`src/rtl/seq_detector_param.sv`:
```
// Runtime-loadable serial pattern detector with overlap control.
// Optional saturating match counter enabled by defining SEQDET_CNT_EN.
module seq_detector_param #(
    parameter int                   PATTERN_W = 4,
    parameter logic [PATTERN_W-1:0] PATTERN   = 4'b1011,
    parameter bit                   OVERLAP   = 1'b1,
    parameter int                   CNT_W     = 8
) (
    input  logic                 clk,
    input  logic                 reset,
    input  logic                 cfg_load,
    input  logic [PATTERN_W-1:0] cfg_pattern,
    input  logic                 in_valid,
    input  logic                 in,
    output logic                 match,
    output logic                 match_q,
    output logic                 primed
`ifdef SEQDET_CNT_EN
    ,
    output logic [CNT_W-1:0]     match_cnt
`endif
);

    localparam int HW = PATTERN_W - 1;
    localparam int FW = $clog2(PATTERN_W);
    localparam logic [FW-1:0] FILL_MAX = FW'(HW);

    if (PATTERN_W < 2 || PATTERN_W > 32 || CNT_W < 1) begin : g_bad_param
        $error("seq_detector_param: illegal parameter value");
    end

    logic [HW-1:0]        hist;
    logic [HW-1:0]        hist_d;
    logic [FW-1:0]        fill;
    logic [FW-1:0]        fill_d;
    logic [PATTERN_W-1:0] pat;
    logic [PATTERN_W-1:0] pat_d;
    logic [PATTERN_W-1:0] win;

    assign win    = {hist, in};
    assign primed = (fill == FILL_MAX);

    // Mealy match: completing bit compared against the live pattern.
    always_comb begin
        match = in_valid & ~cfg_load & reset & primed & (win == pat);
    end

    // Next history/fill/pattern: load beats shift; non-overlap flushes.
    always_comb begin
        hist_d = hist;
        fill_d = fill;
        pat_d  = pat;
        if (cfg_load) begin
            pat_d  = cfg_pattern;
            hist_d = '0;
            fill_d = '0;
        end else if (in_valid) begin
            if (match && !OVERLAP) begin
                hist_d = '0;
                fill_d = '0;
            end else begin
                hist_d = win[HW-1:0];
                if (!primed) begin
                    fill_d = fill + 1'b1;
                end
            end
        end
    end

    // State register with synchronous active-low reset.
    always_ff @(posedge clk) begin
        if (!reset) begin
            hist    <= '0;
            fill    <= '0;
            pat     <= PATTERN;
            match_q <= 1'b0;
        end else begin
            hist    <= hist_d;
            fill    <= fill_d;
            pat     <= pat_d;
            match_q <= match;
        end
    end

`ifdef SEQDET_CNT_EN
    logic [CNT_W-1:0] cnt_d;

    // Saturating count of match cycles; cleared on pattern load.
    always_comb begin
        cnt_d = match_cnt;
        if (cfg_load) begin
            cnt_d = '0;
        end else if (match && (match_cnt != '1)) begin
            cnt_d = match_cnt + 1'b1;
        end
    end

    // Counter register.
    always_ff @(posedge clk) begin
        if (!reset) begin
            match_cnt <= '0;
        end else begin
            match_cnt <= cnt_d;
        end
    end
`endif

endmodule

```
`config.mk`:
```
export PLATFORM = ihp-sg13g2
export DESIGN_NAME = seq_detector_param
export DESIGN_NICKNAME = d
export VERILOG_FILES = /design/src/rtl/seq_detector_param.sv
export SDC_FILE = /design/constraint.sdc
export NUM_CORES = 1
export LEC_CHECK = 0
export ABC_AREA = 1
export BUFFER_PORTS_ARGS = -buffer_cell sg13g2_buf_2
export CORE_AREA = 22 22 85 88
export CTS_CLUSTER_DIAMETER = 200
export DETAILED_ROUTE_END_ITERATION = 6
export DIE_AREA = 0 0 107 110
export GPL_ROUTABILITY_DRIVEN = 0
export PLACE_DENSITY = 0.43
export SLEW_MARGIN = 30
export SYNTH_ARGS = -nofsm -noshare
export SYNTH_HDL_FRONTEND = slang
export SYNTH_SLANG_ARGS = --single-unit
```
`constraint.sdc`:
```
create_clock -name clk -period 0.95 [get_ports clk]
set_clock_uncertainty 0.05 [all_clocks]
set_input_delay 0.19 -clock clk [delete_from_list [all_inputs] [get_ports clk]]
set_output_delay 0.19 -clock clk [all_outputs]
set_load 0.01 [all_outputs]
```
# [After elaboration in Yosys (flattened, before gate mapping)]
# Index checks and enable logic that the tools add are counted.
[totals] regBits=10 in_bits=9 out_inout_bits=3 word_cells=16
[classes] n_addsub=1 eq_ne=2 bitwise=7 n_reduce_logical=2
[op_table] cell="1-bit bitwise AND" n=4
[op_table] cell="4-bit == test" n=1
[op_table] cell="1-bit inverter" n=3
[op_table] cell="2-bit by 1-bit adder with 2-bit output (second input constant)" n=1
[op_table] cell="2-bit == test (second input constant)" n=1
[op_table] cell="2-bit AND reduction" n=1
[op_table] cell="2-bit OR reduction" n=1

# [Longest topological paths before layout]
# Gate-level depths: netlist of the first run.
[logic_depth] ltp_word=5 ltp_mapped=6 ltp_nobuf=6

# [Worst setup path after synthesis of the first run]
# OpenSTA, ideal clock, no wires.
[synth_path] path_kind="reg2out" from="register fill[0]" to="output port match" arrival_ns=0.503 slack_ns=0.207 stages_incl_launch_ff=7 path_cell_list="dfrbpq_1 -> nand2_2 -> inv_2 -> nand2_2 -> nor2_2 -> nand2_2 -> nor2b_1"
[synth_between] elab_chain_cells=3
[synth_lines] element="start, declared" line="34" text="logic [FW-1:0] fill;"
[synth_lines] element="start signal, assigned" line="79" text="fill <= fill_d;"
[synth_lines] element="2-bit == test" line="41" text="assign primed = (fill == FILL_MAX);"
[synth_lines] element="1-bit bitwise AND (2 in series)" line="45" text="match = in_valid & ~cfg_load & reset & primed & (win == pat);"
[synth_lines] element="end, declared" line="15" text="output logic match,"
# No other way between the ends.

# [Worst setup path after layout of the first run]
[layout_path] from="register pat[1]" to="output port match"
[layout_between] elab_chain_cells=2
[layout_lines] element="start, declared" line="36" text="logic [PATTERN_W-1:0] pat;"
[layout_lines] element="start signal, assigned" line="80" text="pat <= pat_d;"
[layout_lines] element="4-bit == test" line="45"
[layout_lines] element="1-bit bitwise AND" line="45"
# No other way between the ends.

==> impl_metrics.csv, run 1 <==
group,metric,value,unit
outcome,status,"complete, but fails checks",
outcome,violations,"setup timing",
finish,drive_above_1_share,0.352,
power,combPwrFrac,0.084,
clock_tree,numCtsBuffers,3,
power,switching_power,0.133,mW
global_route,antenna_found_initial,0,
synth,synth_area,913,sq um
clock_tree,clk_path_buf_depth,2,
synth,yosysSeqAreaShare,0.537,
place,dp.cells,83,
job,drv_cap,0,
floorplanning,die_area,0.0118,sq mm
power,total_power,0.809,mW
sta,min_period_over_period,1.04,
clock_tree,h-tree-depth,1,
power,switching_share,0.164,
finish,final_cell_mix,"buf_2 (14), tiehi (10), buf_1 (9)",
place,io_buffers,11,
setup_path,end_kind,"output port",
synth,yosysTopAreaCellShare,0.537,
global_route,gr-total-overflow,0,
sta,setup-violations-final,1,
synth,synth_cell_types,16,
floorplanning,rows,17,
clock_tree,cts_root_buf,"buf_2",
hold_path,worstHoldStart,"in",
synth,syn_inst,59,
sta,finalCriticalPeriod,0.991,ns
global_route,grt_pass1_wl,2700,microns
synth,synth_top_area_cell,"dfrbpq_1",
finish,fin_cells,91,
global_route,grt_pass1_vias,494,
routing,ant_nets,0,
finish,fin_util,0.295,
routing,drc,0,
finish,layout_commonest_cell,"buf_2",
setup_path,critical_path_arrival,0.75,ns
finish,synthToLayoutAreaGrowth,30.8,%
setup_path,rr_startpoint,"pat[1]",
synth,ys_warn_count,1,
clock_tree,clk_latency,0.16,ns
floorplanning,die_h,110,microns
sta,rsz0062_at_grt,"yes",
finish,layout.nets,102,
floorplanning,io_pins,12,
setup_path,cp_top_family,"flip-flops",
sta,hold_viol_final,0,
floorplanning,core-area,0.00404,sq mm
power,seqPwrFrac,0.728,
power,peakVddDrop,2.75,mV
floorplanning,nWellTaps,0,
setup_path,worst-setup-path-type,"reg -> out",
floorplanning,die_x,107,microns
floorplanning,start_util,0.226,
sta,setup_ws,-0.0406,ns
setup_path,startpoint,"pat[1]",
power,intPower,0.676,mW
place,dpl.hpwl,1320,microns
global_route,grt_start_max_net_pins,7,
setup_path,cp-start-kind,"flip-flop",
routing,wl_per_cell,17.5,microns
setup_path,r2r_setup_slack,0.24,ns
power,leakagePower,180,nW
sta,tightest_slew,0.109,ns
setup_path,crit_path_max_fanout,2,
global_route,grt_usage,0.0215,
routing,vias_per_cell,4.40,
sta,finalSetupTns,-0.0406,ns
routing,drtIter0Drc,13,
finish,diodes,0,
routing,vias,400,
sta,fanout_violations,0,
setup_path,crit_path_max_incr_delay,0.20,ns
synth,synth_area_leaders,"dfrbpq_1 (54%), nand2_1 (6.4%), a21oi_1 (5.0%), inv_1 (4.2%), nand3_1 (4.0%)",
power,power.density,677,mW/mm^2
sta,fmax,1010,MHz
synth,synth.avg_cell_area,15.5,sq um
synth,ys_ff_latch,10,
routing,drtPass1Iterations,4,
setup_path,slowest_stage,"dfrbpq_1",
setup_path,worst-path-buf-inv,1,
setup_path,path_cells,"xor2_1, nor2_2, nand2_2, nor2b_1, buf_2",
routing,drt-total-wl,1590,microns
clock_tree,cts.sinks,10,
sta,drv_slew,0,
clock_tree,cts_tree,"built",
sta,max_slew_margin,0.957,
clock_tree,cts_hold_buf,0,
clock_tree,clk_pin_slew_worst_paths,0.06,ns
power,clkPwrFrac,0.189,
hold_path,hp-class,"in -> reg",
setup_path,critPathRequiredTime,0.71,ns
## worst reg2reg max path: stages, from the launching register on
cell and delay, ns:
dfrbpq_1 0.20, xor2_1 0.11, nor2_2 0.07, nand2_2 0.06, buf_1 0.07, nor2b_1 0.04
## power groups by stage
| stage | Combinational [mW] | Clock, mW | Sequential, mW |
|---|---|---|---|
| after floorplan | 0.0363 | 0 | 0.592 |
| after global placement | 0.0627 | 0 | 0.594 |
| after detailed placement | 0.0632 | 0 | 0.594 |
| after CTS | 0.0681 | 0.162 | 0.586 |
| after global routing | 0.0776 | 0.176 | 0.588 |
| final | 0.0677 | 0.153 | 0.588 |
## cells by family (layout without fill, tap and decap cells)
logic type      count (synthesis)  in the layout  share of synthesized area
compound gates                  9              9                     0.0895
xor+xnor                        2              2                     0.0318
buf+inv                        10             33                     0.0775
flops                          10             10                      0.537
other cells                     1             10                    0.00795
simple gates                   27             27                      0.256
## stage by stage
stage               worst slack (ns)  hold slack (ns)  instance area (sq um)
floorplan                      0.207            0.211                    978
finish                       -0.0406            0.156                   1190
global route                  -0.104            0.157                   1190
CTS                          -0.0542            0.154                   1180
global placement              0.0350            0.254                   1110
detailed placement            0.0403            0.263                   1110
## per-layer routing
layer | wire length (microns) | GRT usage | up-vias
Metal5 | 0 | 0 | -
Metal4 | 0 | 0 | 0
Metal3 | 630 | 0.0338 | 0
Metal2 | 963 | 0.0543 | 154
Metal1 | - | - | 246
## Yosys cell counts
cell type / n
xor2_1: 2
dfrbpq_1: 10
inv_8: 1
tiehi: 1
inv_1: 7
nand3_1: 4
nor2_2: 2
nor2b_2: 1
o21ai_1: 4
a21oi_1: 5
nor2b_1: 2
nand2_2: 3
nand2_1: 8
nor2_1: 5
inv_2: 2
nor3_1: 2
## final cells by class
cell class                 instances  area, sq um
fill                             288         2850
sequential                        10          501
clock buffer                       3         27.2
timing repair buffer              20          165
inverter                          10         72.6
multi-input combinational         38          356
tie                               10         72.6
## what timing repair did
action / CTS / global route
setup buffers: 4 / 1
cloned: 0 / 0
pin swaps: 0 / 5
gates resized for setup: 7 / 2
endpoints found under the setup margin: 1 / 1
## sequential cells by signal (all words and copies together), names as in the netlist
name and flops:
fill 2, pat 4, match_q 1, hist 3
## final timing paths
check / end / cells past startpoint
worst max-delay path: match / 5
worst min register to register: pat[2] / 2
worst min-delay path: hist[0] / 3
worst max register to register: match_q / 5
Note: power is estimated with default switching activity, not from simulation.
==> inputs of run 2 (changes only) <==
Settings changed: ABC_AREA 1 to default, PLACE_DENSITY 0.43 to 0.4.
==> run 2 against run 1 <==
The run still ends with setup timing unresolved. Maximum frequency fell by 15%. Non-clock buffer count rose by 5. Global-route usage fell by 0.13 points.
==> impl_metrics.csv, run 2 <==
group,metric,value,unit
outcome,status,"complete, but fails checks",
outcome,violations,"setup timing",
clock_tree,cts_tree,"built",
routing,wl_metal2,872,microns
synth,synth_common_cells,"dfrbpq_1 (10), nand2_1 (10), a21oi_1 (4), nand2b_1 (4), xnor2_1 (4)",
place,placed_area,0.00109,sq mm
setup_path,end_kind,"output port",
power,peakVddDrop,2.73,mV
setup_path,cp-start-kind,"flip-flop",
synth,synth.avg_cell_area,17.8,sq um
routing,vias_per_cell,4.67,
sta,max_slew_margin,0.937,
place,io_buffers,11,
clock_tree,clk_pin_slew_worst_paths,0.05,ns
power,power.density,682,mW/mm^2
floorplanning,start_util,0.207,
floorplanning,core-area,0.00404,sq mm
sta,min_period_over_period,1.22,
routing,wl_per_cell,17.9,microns
sta,rsz0062_at_grt,"yes",
global_route,gr-total-overflow,0,
finish,top_register,"pat",
clock_tree,cts.sinks,10,
sta,fmax,862,MHz
clock_tree,cts_root_buf,"buf_2",
clock_tree,cts_hold_buf,0,
setup_path,crit_path_max_fanout,2,
synth,synth_top_area_cell,"dfrbpq_1",
finish,design_area,0.00116,sq mm
global_route,antenna_found_initial,0,
finish,drive_above_1_share,0.238,
sta,setup_ws,-0.211,ns
sta,tightest_slew,0.157,ns
routing,drtIter0Drc,8,
place,dp.cells,80,
floorplanning,die_h,110,microns
hold_path,hp-class,"in -> reg",
global_route,grt_usage,0.0201,
job,drv_cap,0,
routing,wl_metal4,44,microns
routing,ant_nets,0,
finish,diodes,0,
global_route,grt_pass1_vias,421,
routing,metal3_length,585,microns
routing,drt-total-wl,1500,microns
power,leakagePower,181,nW
routing,drc,0,
global_route,grt_start_max_net_pins,8,
sta,finalCriticalPeriod,1.16,ns
floorplanning,io_pins,12,
synth,yosysSeqAreaShare,0.587,
clock_tree,h-tree-depth,1,
clock_tree,numCtsBuffers,3,
sta,setup-violations-final,1,
sta,fanout_violations,0,
synth,synth_area,835,sq um
synth,ys_warn_count,1,
finish,synthToLayoutAreaGrowth,38.9,%
place,dpl.hpwl,1210,microns
synth,synth_ff_type,"dfrbpq_1",
finish,largest_reg_flops,4,
finish,fin_cells,84,
floorplanning,rows,17,
routing,top_layer_used,"Metal4",
setup_path,critical_path_arrival,0.92,ns
setup_path,crit_path_max_incr_delay,0.20,ns
setup_path,critPathRequiredTime,0.71,ns
floorplanning,die_area,0.0118,sq mm
setup_path,slowest_stage,"dfrbpq_1",
synth,yosysTopAreaCellShare,0.587,
sta,drv_slew,0,
setup_path,path_cells,"xnor2_1, nand4_1, nor4_2, buf_2",
finish,fin_util,0.287,
synth,syn_inst,47,
floorplanning,nWellTaps,0,
routing,vias,392,
setup_path,worst-setup-path-type,"reg -> out",
finish,final_cell_mix,"buf_2 (14), buf_1 (14), tiehi (10)",
clock_tree,clk_path_buf_depth,2,
synth,ys_ff_latch,10,
routing,drtPass1Iterations,4,
clock_tree,clk_latency,0.16,ns
sta,hold_viol_final,0,
global_route,grt_pass1_wl,2370,microns
finish,layout.nets,95,
floorplanning,die_x,107,microns
synth,synth_area_leaders,"dfrbpq_1 (59%), nand2_1 (8.7%), xnor2_1 (7.0%), a21oi_1 (4.3%), nand2b_1 (4.3%)",
finish,reg_top3,"pat x4, hist x3, fill x2",
synth,synth_cell_types,15,
## run 2: final cells by class
| class | count | area, sq um |
|---|---|---|
| Tie cell | 10 | 72.6 |
| Multi-Input combinational cell | 34 | 352 |
| Timing Repair Buffer | 25 | 201 |
| Clock buffer | 3 | 27.2 |
| Inverter | 2 | 10.9 |
| Fill cell | 295 | 2880 |
| Sequential cell | 10 | 495 |
## run 2: worst paths after layout
| kind | cells past startpoint | start | slack (ns) | endpoint |
|---|---|---|---|---|
| min | 2 | reset | 0.16 | pat[3] |
| max reg2reg | 5 | pat[1] | 0.05 | match_q |
| max | 4 | pat[1] | -0.21 | match |
| min reg2reg | 2 | fill[1] | 0.26 | fill[1] |
## run 2: worst max-delay path: cells and delay by family, from the launching register on
family,cells,cell delay [ns]
simple gates,2,0.35
buf+inv,1,0.12
flops,1,0.20
xor+xnor,1,0.10
## run 2: cells by family (layout without fill, tap and decap cells)
logic type / after synthesis / count (layout) / synth area share
other cells: 1 / 10 / 0.00870
xor+xnor: 4 / 4 / 0.0696
flops: 10 / 10 / 0.587
simple gates: 24 / 24 / 0.246
mux: 1 / 1 / 0.0217
buf+inv: 2 / 30 / 0.0130
compound gates: 5 / 5 / 0.0543
## run 2: through the flow
step | hold WS [ns] | worst slack (ns) | power, mW | setup TNS, ns
after CTS | 0.155 | -0.228 | 0.798 | -0.228
final | 0.161 | -0.211 | 0.791 | -0.211
after global routing | 0.151 | -0.283 | 0.830 | -0.283
after detailed placement | 0.237 | -0.0858 | 0.648 | -0.0858
after global placement | 0.233 | -0.0674 | 0.648 | -0.0674
after floorplan | 0.219 | 0.0734 | 0.616 | 0
## run 2: repair_timing
action,4_1_cts,5_1_grt
setup buffers,0,1
pin swaps,0,3
gates resized for setup,0,6
setup endpoints to repair,1,1
hold endpoints to repair,0,0
## run 2: power by group
| part | total (mW) | switching (mW) | internal (mW) |
|---|---|---|---|
| Combinational | 0.0607 | 0.0294 | 0.0313 |
| Clock | 0.150 | 0.0864 | 0.0629 |
| Sequential | 0.581 | 0.00651 | 0.574 |
| Total | 0.791 | 0.122 | 0.669 |
## run 2: per-layer routing
metal | GRT usage | up-vias
Metal5 | 0 | -
Metal3 | 0.0309 | 7
Metal2 | 0.0519 | 156
Metal1 | - | 229
Metal4 | 0 | 0
